$ cat src/rtl/serial_rx_pkg.sv
// Shared types and sizing helpers for the serial word receiver.
// State encoding, default word width and the bit-counter width function.
package serial_rx_pkg;

  typedef enum logic [1:0] {
    IDLE  = 2'd0,
    SHIFT = 2'd1,
    DONE  = 2'd2
  } state_t;

  localparam int unsigned DEFAULT_WIDTH = 32;

  // Counter must hold values 0..frame_bits inclusive.
  function automatic int unsigned cnt_width(input int unsigned frame_bits);
    return $clog2(frame_bits + 1);
  endfunction

endpackage

$ cat src/rtl/serial_rx_shifter.sv
// Right-shifting deserialiser and bit counter for serial_word_rx.
// restart takes the current bit as bit 0 of a new frame; data bits beyond WIDTH (parity) are counted only.
module serial_rx_shifter
  import serial_rx_pkg::*;
#(
  parameter int unsigned WIDTH      = DEFAULT_WIDTH,
  parameter int unsigned FRAME_BITS = WIDTH,
  parameter int unsigned CNT_W      = cnt_width(FRAME_BITS)
) (
  input  logic             clk,
  input  logic             rst_n,
  input  logic             s_en,
  input  logic             s_in,
  input  logic             restart,
  output logic [WIDTH-1:0] word,
  output logic [CNT_W-1:0] cnt
);

  // NOTE: sequential state uses non-blocking (<=) so every register samples pre-edge values.
  always_ff @(posedge clk or negedge rst_n) begin
    if (!rst_n) begin
      word <= '0;
      cnt  <= '0;
    end else if (restart) begin
      // After WIDTH right shifts this bit lands at word[0], so stale contents need no clearing.
      word <= {s_in, word[WIDTH-1:1]};
      cnt  <= CNT_W'(1);
    end else if (s_en) begin
      if (cnt < CNT_W'(WIDTH)) begin
        word <= {s_in, word[WIDTH-1:1]};
      end
      cnt <= cnt + CNT_W'(1);
    end
  end

endmodule

$ cat src/rtl/serial_word_rx.sv
// LSB-first serial-to-parallel word receiver with a one-entry valid/ready output buffer.
// Optional even-parity bit per frame when SERIAL_WORD_RX_PARITY_EN is defined (adds parity_err port).
module serial_word_rx
  import serial_rx_pkg::*;
#(
  parameter int unsigned WIDTH = DEFAULT_WIDTH
) (
  input  logic             clk,
  input  logic             rst_n,
  input  logic             s_en,
  input  logic             s_in,
  input  logic             s_start,
  output logic [WIDTH-1:0] p_out,
  output logic             p_valid,
  input  logic             p_ready,
  output logic             overrun,
  output logic             frame_err,
  input  logic             err_clr
`ifdef SERIAL_WORD_RX_PARITY_EN
  ,
  output logic             parity_err
`endif
);

`ifdef SERIAL_WORD_RX_PARITY_EN
  localparam int unsigned FRAME_BITS = WIDTH + 1;
`else
  localparam int unsigned FRAME_BITS = WIDTH;
`endif
  localparam int unsigned CNT_W = cnt_width(FRAME_BITS);
  localparam logic [CNT_W-1:0] LAST_CNT = CNT_W'(FRAME_BITS - 1);

  state_t           state, state_next;
  logic             restart, frame_break, completing, shift_en;
  logic             word_ok, load, drop;
  logic [WIDTH-1:0] word;
  logic [CNT_W-1:0] cnt;

  always_ff @(posedge clk or negedge rst_n) begin
    if (!rst_n) state <= IDLE;
    else        state <= state_next;
  end

  // NOTE: every always_comb output gets a default first, so no path can infer a latch.
  always_comb begin
    state_next  = state;
    restart     = 1'b0;
    frame_break = 1'b0;
    completing  = 1'b0;
    unique case (state)
      IDLE, DONE: begin
        if (s_en && s_start) begin
          restart    = 1'b1;
          state_next = SHIFT;
        end else begin
          state_next = IDLE;
        end
      end
      SHIFT: begin
        if (s_en) begin
          if (s_start) begin
            restart     = 1'b1;
            frame_break = 1'b1;
          end else if (cnt == LAST_CNT) begin
            completing = 1'b1;
            state_next = DONE;
          end
        end
      end
      default: state_next = IDLE;
    endcase
  end

  assign shift_en = restart || (state == SHIFT && s_en);

  serial_rx_shifter #(
    .WIDTH      (WIDTH),
    .FRAME_BITS (FRAME_BITS),
    .CNT_W      (CNT_W)
  ) u_shifter (
    .clk     (clk),
    .rst_n   (rst_n),
    .s_en    (shift_en),
    .s_in    (s_in),
    .restart (restart),
    .word    (word),
    .cnt     (cnt)
  );

`ifdef SERIAL_WORD_RX_PARITY_EN
  logic par_bad;

  // The parity bit is not shifted in, so word holds only data when it arrives.
  always_ff @(posedge clk or negedge rst_n) begin
    if (!rst_n)          par_bad <= 1'b0;
    else if (completing) par_bad <= (^word) ^ s_in;
  end

  assign word_ok = !par_bad;

  always_ff @(posedge clk or negedge rst_n) begin
    if (!rst_n)                               parity_err <= 1'b0;
    else if (state == DONE && par_bad)        parity_err <= 1'b1;
    else if (err_clr)                         parity_err <= 1'b0;
  end
`else
  assign word_ok = 1'b1;
`endif

  // A drain in the DONE cycle frees the slot, so the new word loads instead of overrunning.
  assign load = (state == DONE) && word_ok && (!p_valid || p_ready);
  assign drop = (state == DONE) && word_ok && p_valid && !p_ready;

  always_ff @(posedge clk or negedge rst_n) begin
    if (!rst_n) begin
      p_out   <= '0;
      p_valid <= 1'b0;
    end else if (load) begin
      p_out   <= word;
      p_valid <= 1'b1;
    end else if (p_valid && p_ready) begin
      p_valid <= 1'b0;
    end
  end

  // Set events take priority over err_clr.
  always_ff @(posedge clk or negedge rst_n) begin
    if (!rst_n) begin
      overrun   <= 1'b0;
      frame_err <= 1'b0;
    end else begin
      if (drop)             overrun <= 1'b1;
      else if (err_clr)     overrun <= 1'b0;
      if (frame_break)      frame_err <= 1'b1;
      else if (err_clr)     frame_err <= 1'b0;
    end
  end

endmodule

$ cat config.mk
export PLATFORM = asap7
export DESIGN_NAME = serial_word_rx
export DESIGN_NICKNAME = d
export VERILOG_FILES = /design/src/rtl/serial_rx_pkg.sv /design/src/rtl/serial_rx_shifter.sv /design/src/rtl/serial_word_rx.sv
export SDC_FILE = /design/constraint.sdc
export NUM_CORES = 1
export LEC_CHECK = 0
export BUFFER_PORTS_ARGS = -buffer_cell BUFx2_ASAP7_75t_R
export CORE_MARGIN = 1
export CORE_UTILIZATION = 30
export CORNER = BC
export CTS_CLUSTER_SIZE = 40
export DETAILED_ROUTE_END_ITERATION = 8
export PLACE_DENSITY = 0.56
export SKIP_CTS_REPAIR_TIMING = 1
export SLEW_MARGIN = 20
export SYNTH_ARGS = -nofsm -noshare
export SYNTH_HDL_FRONTEND = slang
export SYNTH_SLANG_ARGS = --single-unit
$ cat constraint.sdc
# times in ps, capacitances in fF
create_clock -name clk -period 440 [get_ports clk]
set_input_delay 66 -clock clk [delete_from_list [all_inputs] [get_ports clk]]
set_output_delay 66 -clock clk [all_outputs]
set_load 5 [all_outputs]
==> flow_metrics.env, run 1 <==
export IMPL_status="finished, final reports clean"
export IMPL_dieArea_um2=220
export IMPL_area_growth_pct=17.7
export IMPL_final_cell_mix="DFFASRHQNx1, TIEHIx1, INVx1, BUFx2, AND3x1"
export IMPL_criticalPathCategory="reg -> reg"
export IMPL_min_path_type="in -> reg"
export IMPL_setup_tns_ps=0
export IMPL_combinationalPowerShare_pct=11.6
export IMPL_hold_slack_ps=33.7
export IMPL_setup_viol=0
export IMPL_critPathLaunchType="register"
export IMPL_slew_headroom_pct=32.7
export IMPL_dr_pass1_iters=2
export IMPL_final_nets=424
export IMPL_layout_drive_gt1_share_pct=24.9
export IMPL_final_core_util_pct=35.8
export IMPL_synthCells=307
export IMPL_routedWlPerCell_um=1.57
export IMPL_chipHeight_um=14.8
export IMPL_grtUsageTotal_pct=4.77
export IMPL_clk_pin_slew_worst_paths_ps=19
export IMPL_clkSinkCount=75
export IMPL_synth_flop_cell="DFFASRHQNx1"
export IMPL_final_hold_viol_count=0
export IMPL_total_leakage_power_nw=28.9
export IMPL_avgSynthCellArea_um2=0.161
export IMPL_io_buffers=41
export IMPL_initial_core_util_pct=30.4
export IMPL_power_density_nw_per_um2=8070
export IMPL_maxSlewViolCount=0
export IMPL_worstReg2RegStart="state[1]$_DFFE_PN0P_"
export IMPL_min_period_ps=244
export IMPL_end_kind="register"
export IMPL_whs_path_depth=3
export IMPL_routabilityCongestion=0.515
export IMPL_min_from="err_clr"
export IMPL_ios=42
export IMPL_drcViolationCount=0
export IMPL_worstPathRequired_ps=475
export IMPL_synth_area_um2=49.4
export IMPL_ys_types=27
export IMPL_fmax_ghz=4.10
export IMPL_skew_ps=3.43
export IMPL_r2r_cells=4
export IMPL_yosys_register_bits=75
export IMPL_cpPeakStageDelay_ps=95
export IMPL_synth_async_sr_flop_share_pct=100
export IMPL_diodes=0
export IMPL_crit_fanout=64
export IMPL_swShare_pct=33.8
export IMPL_yosysSeqAreaShare_pct=57.5
export IMPL_yosys_warnings=1
export IMPL_cts_tree="built"
export IMPL_hold_path_end="overrun$_DFFE_PN0P_"
export IMPL_cts_buffer_depth=2
export IMPL_cap_violations=0
export IMPL_fp_row_count=47
export IMPL_rsz0062_at_grt="no"
export IMPL_grt_max_degree=65
export IMPL_grt_overflow=0
export IMPL_seqPwrFrac_pct=51.5
export IMPL_hpwl_um=527
export IMPL_internal_power_mw=0.311
export IMPL_placed_area_um2=56.5
export IMPL_avgViaCountPerCell=5.84
export IMPL_finish_instance_area_um2=58.2
export IMPL_worstReg2RegEnd="p_out[8]$_DFFE_PN0P_"
export IMPL_drtIter0Drc=103
export IMPL_antenna_left=0
export IMPL_p_sw_mw=0.159
export IMPL_clk_latency_ps=48
export IMPL_tightest_slew_ps=215
export IMPL_reg2reg_slack_ps=196
export IMPL_core_area_um2=162
export IMPL_numCtsBuffers=9
export IMPL_wl_um=812
export IMPL_grt_pass1_wl_um=1370
export IMPL_peakVddDrop_mv=2.15
export IMPL_critPathSlowestCell="OA211x2"
export IMPL_post_route_period_util_pct=55.4
export IMPL_htreeDepth=3
export IMPL_cp_arrival_ps=279
export IMPL_cts_root_buf="BUFx4"
export IMPL_clkPwrFrac_pct=36.9
export IMPL_crit_chain="INVx2 -> OA211x2 -> NAND2x1 -> OA21x2"
export IMPL_grt_pass1_vias=2862
export IMPL_num_vias=3016
export IMPL_die_w_um=14.8
[metrics by stage]
step | total power, mW | cells | setup slack [ps]
6_report | 0.470 | 516 | 196
5_1_grt | 0.486 | 516 | 188
4_1_cts | 0.474 | 516 | 198
3_5_place_dp | 0.302 | 500 | 192
3_3_place_gp | 0.302 | 500 | 191
2_1_floorplan | 0.291 | 381 | 264
[per-layer routing]
metal / global-route usage [%] / vias up / wire length (um)
M1: - / 1145 / -
M2: 10.4 / 1719 / 332
M3: 9.36 / 125 / 397
M4: 2.56 / 27 / 67
M5: 1.08 / 0 / 14
M6: 0 / 0 / 0
M7: 0 / - / 0
[cell usage after synthesis, types with 2 or more instances]
cell | count | area share [%]
AO21x1 | 6 | 1.1
OR4x1 | 2 | 0.41
AND3x1 | 37 | 6.6
OA211x2 | 2 | 0.47
AND2x2 | 2 | 0.35
INVx2 | 2 | 0.24
INVx1 | 45 | 4.0
NAND2x1 | 34 | 6.0
NOR2x1 | 3 | 0.53
AO31x2 | 3 | 1.4
BUFx3 | 8 | 1.4
OA21x2 | 33 | 6.8
AOI21x1 | 33 | 7.8
BUFx12f | 3 | 1.6
OR5x1 | 2 | 0.47
BUFx2 | 6 | 0.89
DFFASRHQNx1 | 75 | 58
AO32x1 | 2 | 0.47
[worst max path at each step]
stage	from	to	slack, ps	cells past startpoint
5_1_grt	state[1]$_DFFE_PN0P_	p_out[10]$_DFFE_PN0P_	188	4
3_3_place_gp	s_start	u_shifter.word[31]$_DFFE_PN0P_	191	5
6_report	state[1]$_DFFE_PN0P_	p_out[8]$_DFFE_PN0P_	196	4
2_1_floorplan	s_en	u_shifter.cnt[3]$_DFFE_PN0P_	264	5
3_5_place_dp	s_start	u_shifter.word[31]$_DFFE_PN0P_	192	5
4_1_cts	state[1]$_DFFE_PN0P_	p_out[3]$_DFFE_PN0P_	198	4
[state kept, by name (all words and copies together), names as in the netlist]
register,count
frame_err,1
overrun,1
p_out,32
p_valid,1
state,2
u_shifter.cnt,6
u_shifter.word,32
[power by group through the flow]
stage	registers, mW	logic, mW	clock network [mW]
final	0.242	0.0546	0.173
after global routing	0.244	0.0585	0.184
after CTS	0.242	0.0549	0.177
after detailed placement	0.248	0.0548	0
after global placement	0.248	0.0540	0
after floorplan	0.245	0.0463	0
[cell families (layout without fill, tap and decap cells)]
kind of cell	Yosys count	in the layout	synth area share [%]
flops	75	75	57.5
buf+inv	65	106	8.41
compound gates	79	79	18.0
other cells	1	75	0.0885
simple gates	87	87	15.9
[worst max-delay path, delay by kind of cell, from the launching register on]
| family | cells | cell delay [ps] |
|---|---|---|
| compound gates | 2 | 114 |
| flops | 1 | 59 |
| simple gates | 1 | 28 |
| buf+inv | 1 | 10 |
[layout make-up]
type	count	area [um2]
multi-input combinational	166	16.8
tie	75	3.28
tap	94	2.74
sequential	75	28.4
inverter	47	2.08
clock buffer	10	1.15
fill	816	104
timing repair buffer	43	3.16
clock inverter	6	0.539
Power figures use the tool's default switching activity.
==> run 2: changes to the inputs <==
==> constraint.sdc (replaced) <==
# times in ps, capacitances in fF
create_clock -name clk -period 238 [get_ports clk]
set_input_delay 35.7 -clock clk [delete_from_list [all_inputs] [get_ports clk]]
set_output_delay 35.7 -clock clk [all_outputs]
set_load 5 [all_outputs]
==> run 2 against run 1 <==
The run now ends with hold timing unresolved. Critical path type unchanged. Register-to-register slack worse by 160 ps. Core utilization grew 0.32 points. Die area unchanged.
==> flow_metrics.env, run 2 (synthesized netlist as in run 1, its figures left out) <==
export IMPL_setup_tns_ps=0
export IMPL_seqPwrFrac_pct=51.3
export IMPL_min_path_type="in -> async"
export IMPL_hold_slack_ps=-3.96
export IMPL_routedWlPerCell_um=1.54
export IMPL_clkSinkCount=75
export IMPL_peakVddDrop_mv=3.00
export IMPL_maxSlewViolCount=0
export IMPL_combinationalPowerShare_pct=11.7
export IMPL_grt_pass1_vias=2788
export IMPL_core_area_um2=162
export IMPL_die_w_um=14.8
export IMPL_rsz0062_at_grt="no"
export IMPL_violations="hold timing"
export IMPL_grt_overflow=0
export IMPL_worstReg2RegStart="state[1]$_DFFE_PN0P_"
export IMPL_criticalPathCategory="reg -> reg"
export IMPL_skew_ps=2.74
export IMPL_cts_root_buf="BUFx4"
export IMPL_tightest_slew_ps=163
export IMPL_clkPwrFrac_pct=37.0
export IMPL_fp_row_count=47
export IMPL_grtUsageTotal_pct=4.67
export IMPL_drtIter0Drc=81
export IMPL_clk_pin_slew_worst_paths_ps=16
export IMPL_chipHeight_um=14.8
export IMPL_routabilityCongestion=0.512
export IMPL_status="finished, violations left"
export IMPL_total_leakage_power_nw=29.5
export IMPL_avgViaCountPerCell=5.72
export IMPL_post_route_period_util_pct=84.2
export IMPL_numCtsBuffers=9
export IMPL_fmax_ghz=4.99
export IMPL_hpwl_um=541
export IMPL_clk_latency_ps=46
export IMPL_cp_arrival_ps=232
export IMPL_antenna_left=0
export IMPL_worstReg2RegEnd="u_shifter.word[18]$_DFFE_PN0P_"
export IMPL_final_nets=427
export IMPL_grt_pass1_wl_um=1340
export IMPL_cap_violations=0
export IMPL_critPathLaunchType="register"
export IMPL_diodes=0
export IMPL_layout_drive_gt1_share_pct=25.2
export IMPL_htreeDepth=3
export IMPL_grt_max_degree=76
export IMPL_area_growth_pct=18.8
export IMPL_end_kind="register"
export IMPL_min_period_ps=200
export IMPL_cts_buffer_depth=2
export IMPL_initial_core_util_pct=30.4
export IMPL_wl_um=796
export IMPL_dieArea_um2=220
export IMPL_cts_tree="built"
export IMPL_power_density_nw_per_um2=14900
export IMPL_swShare_pct=30.3
export IMPL_io_buffers=41
export IMPL_slew_headroom_pct=49.0
export IMPL_dr_pass1_iters=3
export IMPL_crit_fanout=33
export IMPL_num_vias=2965
export IMPL_worstPathRequired_ps=270
export IMPL_top_regs="p_out (32), u_shifter.word (32), u_shifter.cnt (6)"
export IMPL_ios=42
export IMPL_setup_viol=0
export IMPL_r2r_cells=5
export IMPL_drcViolationCount=0
export IMPL_final_cell_mix="DFFASRHQNx1, TIEHIx1, INVx1, BUFx2, AND3x1"
export IMPL_reg2reg_slack_ps=38
export IMPL_internal_power_mw=0.610
export IMPL_p_sw_mw=0.265
export IMPL_final_hold_viol_count=6
## run 2: critical path, cell delays in order (launching register included)
cell and delay [ps]:
DFFASRHQNx1 58, OR2x2 28, AND2x4 30, NAND2x2 9, BUFx6f 21, AOI21x1 18
## run 2: routing by layer
metal	vias up	routed length, um	global-route usage, %	part of all wire, %
M1	1150	-	-	-
M2	1664	337	10.7	42
M3	118	367	8.34	46
M4	33	62	1.94	7.8
M5	0	29	2.16	3.6
M6	0	0	0	0
M7	-	0	0	0
## run 2: through the flow
stage	power (mW)	instances	worst slack (ps)	cell area, um2	util [%]
detailed placement	0.561	503	46.1	57.0	35.1
CTS	0.884	518	43.0	58.7	36.1
global placement	0.560	503	48.0	57.0	35.1
finish	0.875	518	37.7	58.7	36.1
floorplan	0.538	381	73.6	52.6	-
global route	0.906	518	36.9	58.7	36.1
## run 2: worst max path at each step
stage | slack, ps | start | to
2_1_floorplan | 74 | state[1]$_DFFE_PN0P_ | p_out[10]$_DFFE_PN0P_
3_3_place_gp | 48 | state[1]$_DFFE_PN0P_ | u_shifter.word[31]$_DFFE_PN0P_
3_5_place_dp | 46 | state[1]$_DFFE_PN0P_ | u_shifter.word[31]$_DFFE_PN0P_
4_1_cts | 43 | state[1]$_DFFE_PN0P_ | u_shifter.word[31]$_DFFE_PN0P_
5_1_grt | 37 | state[1]$_DFFE_PN0P_ | p_out[15]$_DFFE_PN0P_
6_report | 38 | state[1]$_DFFE_PN0P_ | u_shifter.word[18]$_DFFE_PN0P_
## run 2: final cells by class
class                           instances  area, um2
Clock buffer                           14       1.65
Clock inverter                          1     0.0729
Fill cell                             779        104
Inverter                               47       2.08
Multi-Input combinational cell        166       16.8
Sequential cell                        75       28.4
Tap cell                               94       2.74
Tie cell                               75       3.28
Timing Repair Buffer                   46       3.66
## run 2: power groups by stage
stage | clock network (mW) | logic (mW) | registers (mW)
CTS | 0.333 | 0.103 | 0.449
global route | 0.345 | 0.109 | 0.452
global placement | 0 | 0.102 | 0.459
floorplan | 0 | 0.0857 | 0.452
detailed placement | 0 | 0.103 | 0.459
finish | 0.324 | 0.102 | 0.448
==> run 3: changes to the inputs <==
--- a/config.mk
+++ b/config.mk
@@ -11,7 +11,7 @@
 export CORNER = BC
 export CTS_CLUSTER_SIZE = 40
 export DETAILED_ROUTE_END_ITERATION = 8
-export PLACE_DENSITY = 0.56
+export PLACE_DENSITY = 0.58
 export SKIP_CTS_REPAIR_TIMING = 1
 export SLEW_MARGIN = 20
 export SYNTH_ARGS = -nofsm -noshare
==> constraint.sdc (replaced) <==
# times in ps, capacitances in fF
create_clock -name clk -period 180 [get_ports clk]
set_input_delay 27 -clock clk [delete_from_list [all_inputs] [get_ports clk]]
set_output_delay 27 -clock clk [all_outputs]
set_load 5 [all_outputs]
==> run 3 against run 2 <==
The flow now finishes without violations. Setup slack worse by 35 ps. Count of clock-buffer cells in the layout unchanged. Flip-flop and latch count unchanged. Non-clock buffer count up 20. Register-to-register slack worse by 35 ps. Cell area up 3.8%. Largest power group unchanged. Highest routed layer unchanged.
==> flow_metrics.env, run 3 (synthesized netlist as in run 1, its figures left out) <==
export IMPL_status="finished, final reports clean"
export IMPL_combinationalPowerShare_pct=13.0
export IMPL_crit_fanout=26
export IMPL_swShare_pct=30.5
export IMPL_final_cell_mix="DFFASRHQNx1, TIEHIx1, BUFx2, INVx1, AND3x1"
export IMPL_fmax_ghz=5.63
export IMPL_dieArea_um2=220
export IMPL_clkSinkCount=75
export IMPL_maxSlewViolCount=0
export IMPL_numCtsBuffers=9
export IMPL_drtIter0Drc=65
export IMPL_io_buffers=41
export IMPL_r2r_cells=4
export IMPL_routedWlPerCell_um=1.53
export IMPL_final_hold_viol_count=0
export IMPL_cp_arrival_ps=212
export IMPL_peakVddDrop_mv=4.60
export IMPL_core_area_um2=162
export IMPL_diodes=0
export IMPL_fillCellCount=821
export IMPL_die_w_um=14.8
export IMPL_cpPeakStageDelay_ps=55
export IMPL_area_growth_pct=23.4
export IMPL_total_leakage_power_nw=32.0
export IMPL_antenna_left=0
export IMPL_dr_pass1_iters=3
export IMPL_seqPwrFrac_pct=50.4
export IMPL_setup_tns_ps=0
export IMPL_crit_chain="OA211x2 -> BUFx10 -> NAND2x2 -> OA21x2"
export IMPL_criticalPathCategory="reg -> reg"
export IMPL_clk_pin_slew_worst_paths_ps=17
export IMPL_p_sw_mw=0.359
export IMPL_critPathBufInv=1
export IMPL_post_route_period_util_pct=98.6
export IMPL_grt_max_degree=27
export IMPL_top_regs="p_out (32), u_shifter.word (32), u_shifter.cnt (6)"
export IMPL_drcViolationCount=0
export IMPL_internal_power_mw=0.817
export IMPL_avgViaCountPerCell=5.67
export IMPL_worstReg2RegStart="state[0]$_DFFE_PN0P_"
export IMPL_wl_um=822
export IMPL_hpwl_um=596
export IMPL_skew_ps=3.24
export IMPL_cap_violations=0
export IMPL_tightest_slew_ps=104
export IMPL_chipHeight_um=14.8
export IMPL_ios=42
export IMPL_critPathLaunchType="register"
export IMPL_min_period_ps=178
export IMPL_num_vias=3049
export IMPL_grt_pass1_vias=2888
export IMPL_worstPathRequired_ps=214
export IMPL_clkPwrFrac_pct=36.6
export IMPL_power_density_nw_per_um2=19300
export IMPL_slew_headroom_pct=67.6
export IMPL_layout_drive_gt1_share_pct=29.7
export IMPL_power_mw=1.18
export IMPL_end_kind="register"
export IMPL_cts_root_buf="BUFx4"
export IMPL_reg2reg_slack_ps=2
export IMPL_setup_viol=0
export IMPL_grt_overflow=0
export IMPL_worstReg2RegEnd="p_out[23]$_DFFE_PN0P_"
export IMPL_cp_top_family="compound AO/OA/AOI/OAI gates"
export IMPL_cts_tree="built"
export IMPL_initial_core_util_pct=30.4
export IMPL_grtUsageTotal_pct=4.92
export IMPL_htreeDepth=3
export IMPL_final_nets=447
export IMPL_cts_buffer_depth=2
export IMPL_routabilityCongestion=0.517
export IMPL_min_path_type="in -> async"
export IMPL_critPathSlowestCell="DFFASRHQNx1"
export IMPL_hold_slack_ps=0.483
export IMPL_clk_latency_ps=47
export IMPL_grt_pass1_wl_um=1400
export IMPL_fp_row_count=47
## run 3: cell types whose count changed in the layout (fill, tap and decap cells not counted), moves of 4 or more
cell	before	now
BUFx3	1	14
BUFx2	43	47
NAND2x1	34	30
NAND2x2	1	5
## run 3: area by class of cell
class / instances / area, um2 / share of cell area [%]
clock buffer: 14 / 1.65 / 2.70
tap: 94 / 2.74 / 4.50
multi-input combinational: 166 / 17.0 / 27.9
timing repair buffer: 66 / 5.67 / 9.30
sequential: 75 / 28.4 / 46.6
clock inverter: 1 / 0.0729 / 0.120
inverter: 47 / 2.08 / 3.42
tie: 75 / 3.28 / 5.38
## run 3: how the worst max path moves through the flow
stage                               startpoint                        endpoint  slack (ps)  depth (start not counted)
final                     state[0]$_DFFE_PN0P_           p_out[23]$_DFFE_PN0P_           2                          4
after global placement    state[0]$_DFFE_PN0P_  u_shifter.word[31]$_DFFE_PN0P_           6                          5
after CTS                 state[0]$_DFFE_PN0P_  u_shifter.word[31]$_DFFE_PN0P_           2                          5
after detailed placement  state[0]$_DFFE_PN0P_  u_shifter.word[31]$_DFFE_PN0P_           4                          5
after global routing      state[0]$_DFFE_PN0P_           p_out[20]$_DFFE_PN0P_          -4                          4
after floorplan           state[1]$_DFFE_PN0P_           p_out[10]$_DFFE_PN0P_          16                          6
## run 3: through the flow
stage / cells / util (%) / cell area (um2) / setup WS (ps)
2_1_floorplan: 381 / - / 52.6 / 15.6
3_3_place_gp: 518 / 36.0 / 58.4 / 6.04
3_5_place_dp: 518 / 36.0 / 58.4 / 4.19
4_1_cts: 533 / 37.0 / 60.1 / 1.85
5_1_grt: 538 / 37.5 / 61.0 / -4.24
6_report: 538 / 37.5 / 61.0 / 2.49
## run 3: layer usage
metal	global-route usage [%]	part of all wire [%]	wire length, um
M7	0	0	0
M4	2.36	6.7	55
M3	9.15	50	407
M5	1.41	2.3	19
M6	0	0	0
M2	11.3	41	340
## run 3: power by group through the flow
stage | clock (mW) | sequential (mW) | combinational, mW
after CTS | 0.439 | 0.591 | 0.152
after floorplan | 0 | 0.598 | 0.113
final | 0.430 | 0.592 | 0.153
after global routing | 0.457 | 0.597 | 0.163
after detailed placement | 0 | 0.604 | 0.152
after global placement | 0 | 0.603 | 0.150
